`src/rtl/rf_write_arbiter.sv`:
```
// Two-requester register-file write arbiter with per-requester FIFOs and a registered write port.
// Define RF_ARB_RR_EN for round-robin arbitration; otherwise B has fixed priority over A.
module rf_write_arbiter #(
    parameter int unsigned DEPTH = 2
) (
    input  logic        clk,
    input  logic        rst,
    input  logic        a_valid,
    input  logic [4:0]  a_addr,
    input  logic [31:0] a_data,
    output logic        a_ready,
    input  logic        b_valid,
    input  logic [4:0]  b_addr,
    input  logic [31:0] b_data,
    output logic        b_ready,
    output logic        WE3,
    output logic [4:0]  A3,
    output logic [31:0] WD3,
    output logic [31:0] pending,
    output logic        busy
);

    localparam int unsigned PW = $clog2(DEPTH);
    localparam int unsigned CW = $clog2(DEPTH) + 1;

    // Index 0 is requester A, index 1 is requester B.
    logic [4:0]    addr_q   [2][DEPTH];
    logic [31:0]   data_q   [2][DEPTH];
    logic [PW-1:0] rd_ptr_q [2];
    logic [PW-1:0] wr_ptr_q [2];
    logic [CW-1:0] count_q  [2];

    logic [4:0]    in_addr  [2];
    logic [31:0]   in_data  [2];
    logic [1:0]    in_valid;
    logic [1:0]    ready;
    logic [1:0]    push;
    logic [1:0]    nonempty;
    logic [1:0]    grant;

    logic          we3_q;
    logic [4:0]    a3_q;
    logic [31:0]   wd3_q;
    logic [31:0]   pending_d;

    assign in_addr[0] = a_addr;
    assign in_addr[1] = b_addr;
    assign in_data[0] = a_data;
    assign in_data[1] = b_data;
    assign in_valid   = {b_valid, a_valid};

    always_comb begin
        ready    = '0;
        push     = '0;
        nonempty = '0;
        for (int i = 0; i < 2; i++) begin
            ready[i]    = count_q[i] != CW'(DEPTH);
            nonempty[i] = count_q[i] != '0;
            // Writes to x0 complete the handshake but are dropped here.
            push[i]     = in_valid[i] && ready[i] && (in_addr[i] != 5'd0);
        end
    end

`ifdef RF_ARB_RR_EN
    logic prio_a_q;

    always_comb begin
        grant = '0;
        if (nonempty[0] && nonempty[1]) begin
            grant = prio_a_q ? 2'b01 : 2'b10;
        end else if (nonempty[0]) begin
            grant = 2'b01;
        end else if (nonempty[1]) begin
            grant = 2'b10;
        end
    end

    always_ff @(posedge clk) begin
        if (rst) begin
            prio_a_q <= 1'b1;
        end else if (|grant) begin
            prio_a_q <= grant[1];
        end
    end
`else
    always_comb begin
        grant = '0;
        if (nonempty[1]) begin
            grant = 2'b10;
        end else if (nonempty[0]) begin
            grant = 2'b01;
        end
    end
`endif

    always_ff @(posedge clk) begin
        if (rst) begin
            for (int i = 0; i < 2; i++) begin
                rd_ptr_q[i] <= '0;
                wr_ptr_q[i] <= '0;
                count_q[i]  <= '0;
            end
            we3_q <= 1'b0;
            a3_q  <= '0;
            wd3_q <= '0;
        end else begin
            for (int i = 0; i < 2; i++) begin
                if (push[i]) begin
                    addr_q[i][wr_ptr_q[i]] <= in_addr[i];
                    data_q[i][wr_ptr_q[i]] <= in_data[i];
                    wr_ptr_q[i]            <= wr_ptr_q[i] + PW'(1);
                end
                if (grant[i]) begin
                    rd_ptr_q[i] <= rd_ptr_q[i] + PW'(1);
                end
                if (push[i] && !grant[i]) begin
                    count_q[i] <= count_q[i] + CW'(1);
                end else if (!push[i] && grant[i]) begin
                    count_q[i] <= count_q[i] - CW'(1);
                end
            end
            we3_q <= |grant;
            if (grant[1]) begin
                a3_q  <= addr_q[1][rd_ptr_q[1]];
                wd3_q <= data_q[1][rd_ptr_q[1]];
            end else if (grant[0]) begin
                a3_q  <= addr_q[0][rd_ptr_q[0]];
                wd3_q <= data_q[0][rd_ptr_q[0]];
            end
        end
    end

    // Scoreboard of registers with an outstanding write, queued or on the write port.
    always_comb begin
        pending_d = '0;
        for (int i = 0; i < 2; i++) begin
            for (int k = 0; k < int'(DEPTH); k++) begin
                if (CW'(k) < count_q[i]) begin
                    pending_d[addr_q[i][rd_ptr_q[i] + PW'(k)]] = 1'b1;
                end
            end
        end
        if (we3_q) begin
            pending_d[a3_q] = 1'b1;
        end
        pending_d[0] = 1'b0;
    end

    assign a_ready = ready[0];
    assign b_ready = ready[1];
    assign WE3     = we3_q;
    assign A3      = a3_q;
    assign WD3     = wd3_q;
    assign pending = pending_d;
    assign busy    = (|nonempty) | we3_q;

endmodule
```
`config.mk`:
```
export PLATFORM = ihp-sg13g2
export DESIGN_NAME = rf_write_arbiter
export DESIGN_NICKNAME = d
export VERILOG_FILES = /design/src/rtl/rf_write_arbiter.sv
export SDC_FILE = /design/constraint.sdc
export NUM_CORES = 1
export LEC_CHECK = 0
export ABC_AREA = 1
export ABC_CLOCK_PERIOD_IN_PS = 3200
export BUFFER_PORTS_ARGS = -buffer_cell sg13g2_buf_4
export CELL_PAD_IN_SITES_DETAIL_PLACEMENT = 1
export CELL_PAD_IN_SITES_GLOBAL_PLACEMENT = 2
export CORE_MARGIN = 24
export CORE_UTILIZATION = 41
export DETAILED_ROUTE_END_ITERATION = 8
export HOLD_SLACK_MARGIN = 0.15
export PLACE_DENSITY_LB_ADDON = 0.1
export SLEW_MARGIN = 20
export SYNTH_ARGS = -nofsm -noshare
export SYNTH_HDL_FRONTEND = slang
export SYNTH_SLANG_ARGS = --single-unit
```
`constraint.sdc`:
```
create_clock -name clk -period 3.2 [get_ports clk]
set_input_delay 0.48 -clock clk [delete_from_list [all_inputs] [get_ports clk]]
set_output_delay 0.48 -clock clk [all_outputs]
set_load 0.02 [all_outputs]
```
-- Word-level counts from Yosys, hierarchy flattened
Memories as Yosys holds them, arrays and structs flattened.
Index checks and enable logic that the tools add are counted.
- flip-flop bits (word level): 38
- RAM bits: 156
- input port bits: 78
- output and inout bits: 73
- logic and storage cells: 172
- memories: 5
- memories (memory ; depth ; bits a word ; rd ports ; clocked after memory_dff ; write ports ; line ; source):
    data_q ; 2 ; 64 ; 2 ; 0 ; 2 ; 28 ; logic [31:0] data_q [2][DEPTH];
    addr_q ; 2 ; 10 ; 2 ; 0 ; 2 ; 27 ; logic [4:0] addr_q [2][DEPTH];
    count_q ; 2 ; 2 ; 2 ; 0 ; 2 ; 31 ; logic [CW-1:0] count_q [2];
    rd_ptr_q ; 2 ; 1 ; 2 ; 0 ; 2 ; 29 ; logic [PW-1:0] rd_ptr_q [2];
    wr_ptr_q ; 2 ; 1 ; 2 ; 0 ; 2 ; 30 ; logic [PW-1:0] wr_ptr_q [2];
- add/sub/neg operators: 8
- order comparisons: 22
- eq/ne operators: 2
- muxes and demuxes: 87
- bitwise gates (word level): 19
- reductions and logical operators: 26
- operator list (operator ; number):
    $mux 32 ; 15
    $mux 64 ; 2
    $or 32x32->32 ; 4
    $mux 5 ; 16
    $demux 32 s1 ; 2
    $mux 1 ; 38
    $lt 5x6->1 const B ; 5
    $demux 1 s5 ; 5
    $ge 5x1->1 const B ; 5
    $mux 10 ; 2
    $logic_and 1x1->1 ; 15
    $ge 2x2->1 const B ; 6
    $not 1->2 ; 6
    $demux 5 s1 ; 2
    $mux 2 ; 5
    $reduce_bool 5->1 ; 2
    $or 1x1->1 ; 9
    $lt 1x2->1 const A ; 4
    $reduce_bool 2->1 ; 3
    $add 1x1->1 const B ; 4
    $add 2x1->2 const B ; 2
    $logic_not 1->1 ; 4
    $lt 2x1->1 const B ; 2
    $ne 2x2->1 const B ; 2
    2 further kinds ; 4

-- Depth between registers and ports, before layout
Gate-level depths: netlist of run 1.
An unclocked memory read counts as a cell.
- depth in word-level cells: 18
- gate-level depth with buffers: 11

-- Worst setup path before layout of run 1
No wires, ideal clock.
- kind: reg-to-output
- from: memory rd_ptr_q[0][1] in the netlist's numbering
- to: output port pending[15]
- arrival time: 1041 ps
- data required time: 2720 ps
- path slack: 1679 ps
- cell stages (with the launch flop): 8
- cells stage by stage: dfrbpq_1 > buf_16 > buf_16 > o21ai_1 > nand2b_2 > nor2_2 > a22oi_1 > nand3_1
- RTL lines (element ; line ; source):
    from (decl) ; 29 ;
    to (decl) ; 19 ; output logic [31:0] pending,

==> impl_metrics.ini, run 1 <==
[run_status]
run_status = complete, but fails checks
violations = max-fanout violations

[logic_synthesis]
synth-xor-area-share_pct = 0
syn_avg_cell_area_sq_um = 15.5
yosysSeqAreaShare_pct = 50.9
synth_compound_gate_area_share_pct = 18.1
syn_inst = 1202
synth-simple-area-share_pct = 17.3
ys_types = 29
yosysWarnings = 1
synth_comb_area_leader = compound AO/OA/AOI/OAI gates
ys_seq_elements = 194
synthMuxAreaShare_pct = 3.11
synth_area_sq_um = 18700

[placement]
numPortBuffers = 149
post-dp-hpwl_mm = 36.7
place_inst = 1560
pre_cts_ws_ns = 1.07
gp_congestion = 0.527

[grt]
overflow = 0
antenna_found_initial = 0
grt_max_degree = 17
grt_pass1_vias = 9836
track_usage_pct = 8.83
grt_pass1_wl_mm = 69.9

[clock_tree]
cts_setup_buffers = 0
clock_path_buffers = 3
cts-resized-gates = 0
htree_levels = 5
clock_sinks = 194
cts_tree = done
cts_buffers = 49
clk_latency_ns = 0.38
cts_root_buf = buf_8
clk_pin_slew_ns = 0.03
cts_hold_buf = 0

[job]
maxCapViolations = 0

[worst_setup_path]
worstReg2RegStart = count_q[1][0]
worstSetupPathType = flip-flop to output pin
crit_required_ns = 2.72
path_delay_family = buffers and inverters
crit_chain = buf_1, buf_1, o21ai_1, inv_1, nor2_2, a22oi_1, nand3_1, buf_4
path_max_fanout = 8
cp_common_cell = buf_1
cp_slowest_stage_delay_ns = 0.38
arrival_ns = 2.06
r2r_cells = 9
cp-end-kind = output pin
startpoint = rd_ptr_q[0][1]
worst-path-buf-inv = 4
r2r-end = data_q[0][115]
cp_slowest_cell = o21ai_1
regToRegSetupSlack_ns = 1.55
critPathLaunchType = flip-flop

[pwr]
p_leak_nw = 1300
power_density_nw_per_um2 = 419
peakVddDrop_mv = 6.72
power_mw = 9.78

[timing]
finalSetupTns_ns = 0
hold_violations = 0
period_share_pct = 79.3
worstMarginPinSlew_ns = 0.759
setup_violations = 0
rsz0062_at_grt = no
min_period_ns = 2.54
timing.fmax_ghz = 0.394
drv_fanout = 1
setup_slack_ns = 0.662
final_max_slew_viol_count = 0
skew_ns = 0.00840
slew_headroom_pct = 69.7

[drt]
drt_wl_total_mm = 45.8
drc_errors = 0
first_pass_iters = 5
wirelength_metal2_mm = 25.2
highest_layer = Metal4
vias_per_cell = 5.66
dr.first_iter.drc_count = 547
routed-wl-metal3_mm = 19.4
vias = 9112
wl_metal4_mm = 1.17
drt.antenna.violating_nets = 0
post_drt_wl_per_cell_um = 28.4

[floorplanning]
io_pins = 151
dieArea_sq_um = 68400
die_h_um = 261
rows = 55
coreArea_sq_um = 44300
start_util_pct = 42.2
tap_cells = 0
die_w_um = 261

[layout]
finish.utilization_pct = 52.7
antenna_cells = 0
area_growth_syn_to_layout_pct = 24.9
fin_cells = 1611
drive_gt1_share_pct = 15.2
final_nets = 1689

[worst_hold_path]
min_from = data_q[0][34]
hold_path_class = flip-flop to flip-flop
min_delay_path_depth = 2
hold_path_end = data_q[0][34]
stage by stage:
| step | instance area (sq um) | hold WS, ns |
|---|---|---|
| floorplan | 20100 | 0.267 |
| global placement | 21800 | 0.278 |
| detailed placement | 21800 | 0.281 |
| CTS | 23300 | 0.269 |
| global route | 23300 | 0.273 |
| finish | 23300 | 0.286 |
per-layer routing:
layer / vias to the layer above / global-route usage (%)
Metal5: - / 0
Metal3: 165 / 13.4
Metal2: 4160 / 22.7
Metal4: 0 / 0.170
Metal1: 4787 / -
power by group:
part	switching, mW	total, mW	internal (mW)
Combinational	1.71	2.76	1.05
Sequential	0.353	4.78	4.43
Clock	0.754	2.24	1.49
cell type report:
cell class,instances,area [sq um]
Timing Repair Buffer,239,2820
Tie cell,195,1420
Clock inverter,2,10.9
Inverter,161,885
Sequential cell,194,9500
Fill cell,3056,21000
Multi-Input combinational cell,771,7200
Clock buffer,49,1500
tightest hold or removal path: stages, from the launching register on:
cell and delay (ns):
dfrbpq_1 0.17, nand2_1 0.04, o21ai_1 0.04
worst max path at each step:
stage / to / slack, ns / cells after the start
5_1_grt: pending[30] / 0.51 / 8
3_3_place_gp: pending[30] / 1.19 / 8
4_1_cts: pending[30] / 0.64 / 8
2_1_floorplan: pending[15] / 1.68 / 7
3_5_place_dp: pending[30] / 1.07 / 8
6_report: pending[30] / 0.66 / 8
synth_stat cells:
cell / number / area [sq um]
nand2b_1: 10 / 90.7
mux2_1: 32 / 581
a21oi_1: 46 / 417
tielo: 1 / 7.26
nand2_2: 6 / 65.3
buf_16: 5 / 227
nor2_1: 64 / 464
nor3_1: 18 / 163
buf_2: 13 / 118
nand2b_2: 3 / 43.5
tiehi: 1 / 7.26
nand3_1: 42 / 381
a22oi_1: 59 / 640
inv_2: 5 / 36.3
nor3_2: 3 / 49.0
buf_8: 8 / 189
nand3b_1: 1 / 12.7
a21oi_2: 5 / 72.6
inv_1: 156 / 849
a221oi_1: 35 / 508
nand4_1: 5 / 54.4
o21ai_1: 193 / 1750
and2_1: 1 / 9.07
nor2b_1: 1 / 9.07
dfrbpq_1: 194 / 9500
nor2_2: 25 / 272
buf_4: 28 / 406
buf_1: 20 / 145
nand2_1: 222 / 1610
cells in the final DEF (no fill, tap or decap), types with 42 or more instances in the layout:
cell type,instances
a21oi_1,46
a22oi_1,59
buf_1,90
buf_4,149
dfrbpq_1,194
inv_1,158
nand2_1,222
nand3_1,42
nor2_1,64
o21ai_1,193
tiehi,194
flip-flops by register name (all words and copies together) (netlist names):
name / cells
A3: 5
WD3: 32
data_q: 128
rd_ptr_q: 2
wr_ptr_q: 2
WE3: 1
addr_q: 20
count_q: 4
cell families after synthesis:
family	after synthesis
muxes	32
AOI/OAI and AO/OA	338
other	2
and+or+nand+nor	401
buffers and inverters	235
DFF	194
Note: power is estimated with default switching activity, not from simulation.
==> inputs of run 2 (changes only) <==
Settings changed: ABC_CLOCK_PERIOD_IN_PS 3200 to 2100, CORE_UTILIZATION 41 to 34.
Clock period 3.2 ns to 2.1 ns, I/O delays scaled along.
==> impl_metrics.ini, run 2 (synthesis results as in run 1) <==
[timing]
slew_headroom_pct = 83.7
skew_ns = 0.0225
final_max_slew_viol_count = 0
timing.fmax_ghz = 0.511
hold_violations = 0
min_period_ns = 1.96
finalSetupTns_ns = 0
worstMarginPinSlew_ns = 0.409
setup_violations = 0
drv_fanout = 1
rsz0062_at_grt = yes
period_share_pct = 93.2
setup_slack_ns = 0.143

[floorplanning]
die_h_um = 282
tap_cells = 0
dieArea_sq_um = 79800
start_util_pct = 34.6
io_pins = 151
coreArea_sq_um = 54000
die_w_um = 282
rows = 61

[worst_setup_path]
regToRegSetupSlack_ns = 0.46
critPathLaunchType = flip-flop
worstSetupPathType = flip-flop to output pin
cp_slowest_stage_delay_ns = 0.22
cp-end-kind = output pin
cp_slowest_cell = dfrbpq_2
crit_required_ns = 1.78
worst-path-buf-inv = 4
path_delay_family = buffers and inverters
arrival_ns = 1.64
crit_chain = buf_2, buf_1, o21ai_1, buf_1, nand2b_1, nor2_2, a22oi_1, nand3_1, buf_4
path_max_fanout = 8
cp_common_cell = buf_1

[placement]
pre_cts_ws_ns = 0.378
placed_area_sq_um = 21900
post-dp-hpwl_mm = 37.6
gp_congestion = 0.533
numPortBuffers = 149

[drt]
dr.first_iter.drc_count = 474
post_drt_wl_per_cell_um = 27.7
drt_wl_total_mm = 47.5
first_pass_iters = 4
wirelength_metal2_mm = 26.6
vias_per_cell = 5.50
drc_errors = 0
vias = 9423
drt.antenna.violating_nets = 0
routed-wl-metal3_mm = 19.8
wl_metal4_mm = 1.10

[pwr]
switching_share_pct = 28.9
power_mw = 15.2
p_int_mw = 10.8
clkPwrFrac_pct = 22.6
p_leak_nw = 1830
power_density_nw_per_um2 = 611
peakVddDrop_mv = 6.69
power_frac_comb_pct = 29.7
p_sw_mw = 4.41
p_seq_share_pct = 47.7

[layout]
register_area_sq_um = 9510
final_cell_mix = 221 x nand2_1, 194 x tiehi, 193 x o21ai_1, 192 x dfrbpq_1, 156 x inv_1
multiInputGateArea_sq_um = 7250
final_nets = 1791
final_common_cell = nand2_1
area_growth_syn_to_layout_pct = 33.4
fillCellCount = 3762
largest_reg_flops = 128
drive_gt1_share_pct = 16.1
finish.utilization_pct = 46.2
antenna_cells = 0
final_area_sq_um = 24900

[job]
maxCapViolations = 0

[clock_tree]
clk_pin_slew_ns = 0.03
cts_root_buf = buf_8
cts_tree = done
clock_path_buffers = 3
cts_buffers = 49
clk_latency_ns = 0.39
htree_levels = 5
clock_sinks = 194

[grt]
grt_max_degree = 17
antenna_found_initial = 0
track_usage_pct = 7.80
overflow = 0
grt_pass1_wl_mm = 72.3
grt_pass1_vias = 10200

[worst_hold_path]
hold_path_class = input pin to flip-flop

[run_status]
run_status = complete, but fails checks
violations = max-fanout violations
[run 2: worst min-delay path: stages]
cell and delay [ns]:
buf_4 0.06, inv_1 0.06, o21ai_1 0.07
[run 2: cell type report]
class                      count  area share, %
sequential                   194           38.1
multi-input combinational    771           29.1
timing repair buffer         341           17.5
clock buffer                  49           6.03
tie                          195           5.68
inverter                     161           3.57
clock inverter                 2         0.0437
[run 2: final timing paths]
check        depth (start not counted)            from             end
max                                  9  rd_ptr_q[0][0]     pending[11]
max reg2reg                          6  rd_ptr_q[0][0]          WD3[9]
min                                  3      b_data[31]  data_q[0][127]
min reg2reg                          2   data_q[0][20]   data_q[0][20]
[run 2: metal layers]
metal   vias up  share of wire, %  track usage [%]
Metal1     4995                 -                -
Metal2     4298                56             20.1
Metal3      128                42             11.7
Metal4        2               2.3            0.208
Metal5        -             0.038                0
[run 2: through the flow]
step,hold slack (ns),instances
floorplan,0.267,1395
global placement,0.278,1572
detailed placement,0.282,1572
CTS,0.151,1694
global route,0.167,1713
finish,0.173,1713
[run 2: power by group through the flow]
stage	sequential (mW)	combinational (mW)	clock, mW
2_1_floorplan	7.26	2.79	0
3_5_place_dp	7.33	4.29	0
3_3_place_gp	7.31	4.24	0
4_1_cts	7.28	4.42	3.51
5_1_grt	7.39	5.04	3.69
6_report	7.27	4.52	3.44
[run 2: what timing repair did]
| action | in CTS | in global routing |
|---|---|---|
| hold buffers | 68 | 2 |
| resized for setup | 3 | 15 |
| hold endpoints to repair | 136 | 2 |
| setup buffers | 3 | 17 |
| setup endpoints to repair | 15 | 31 |
| pin swaps | 3 | 11 |
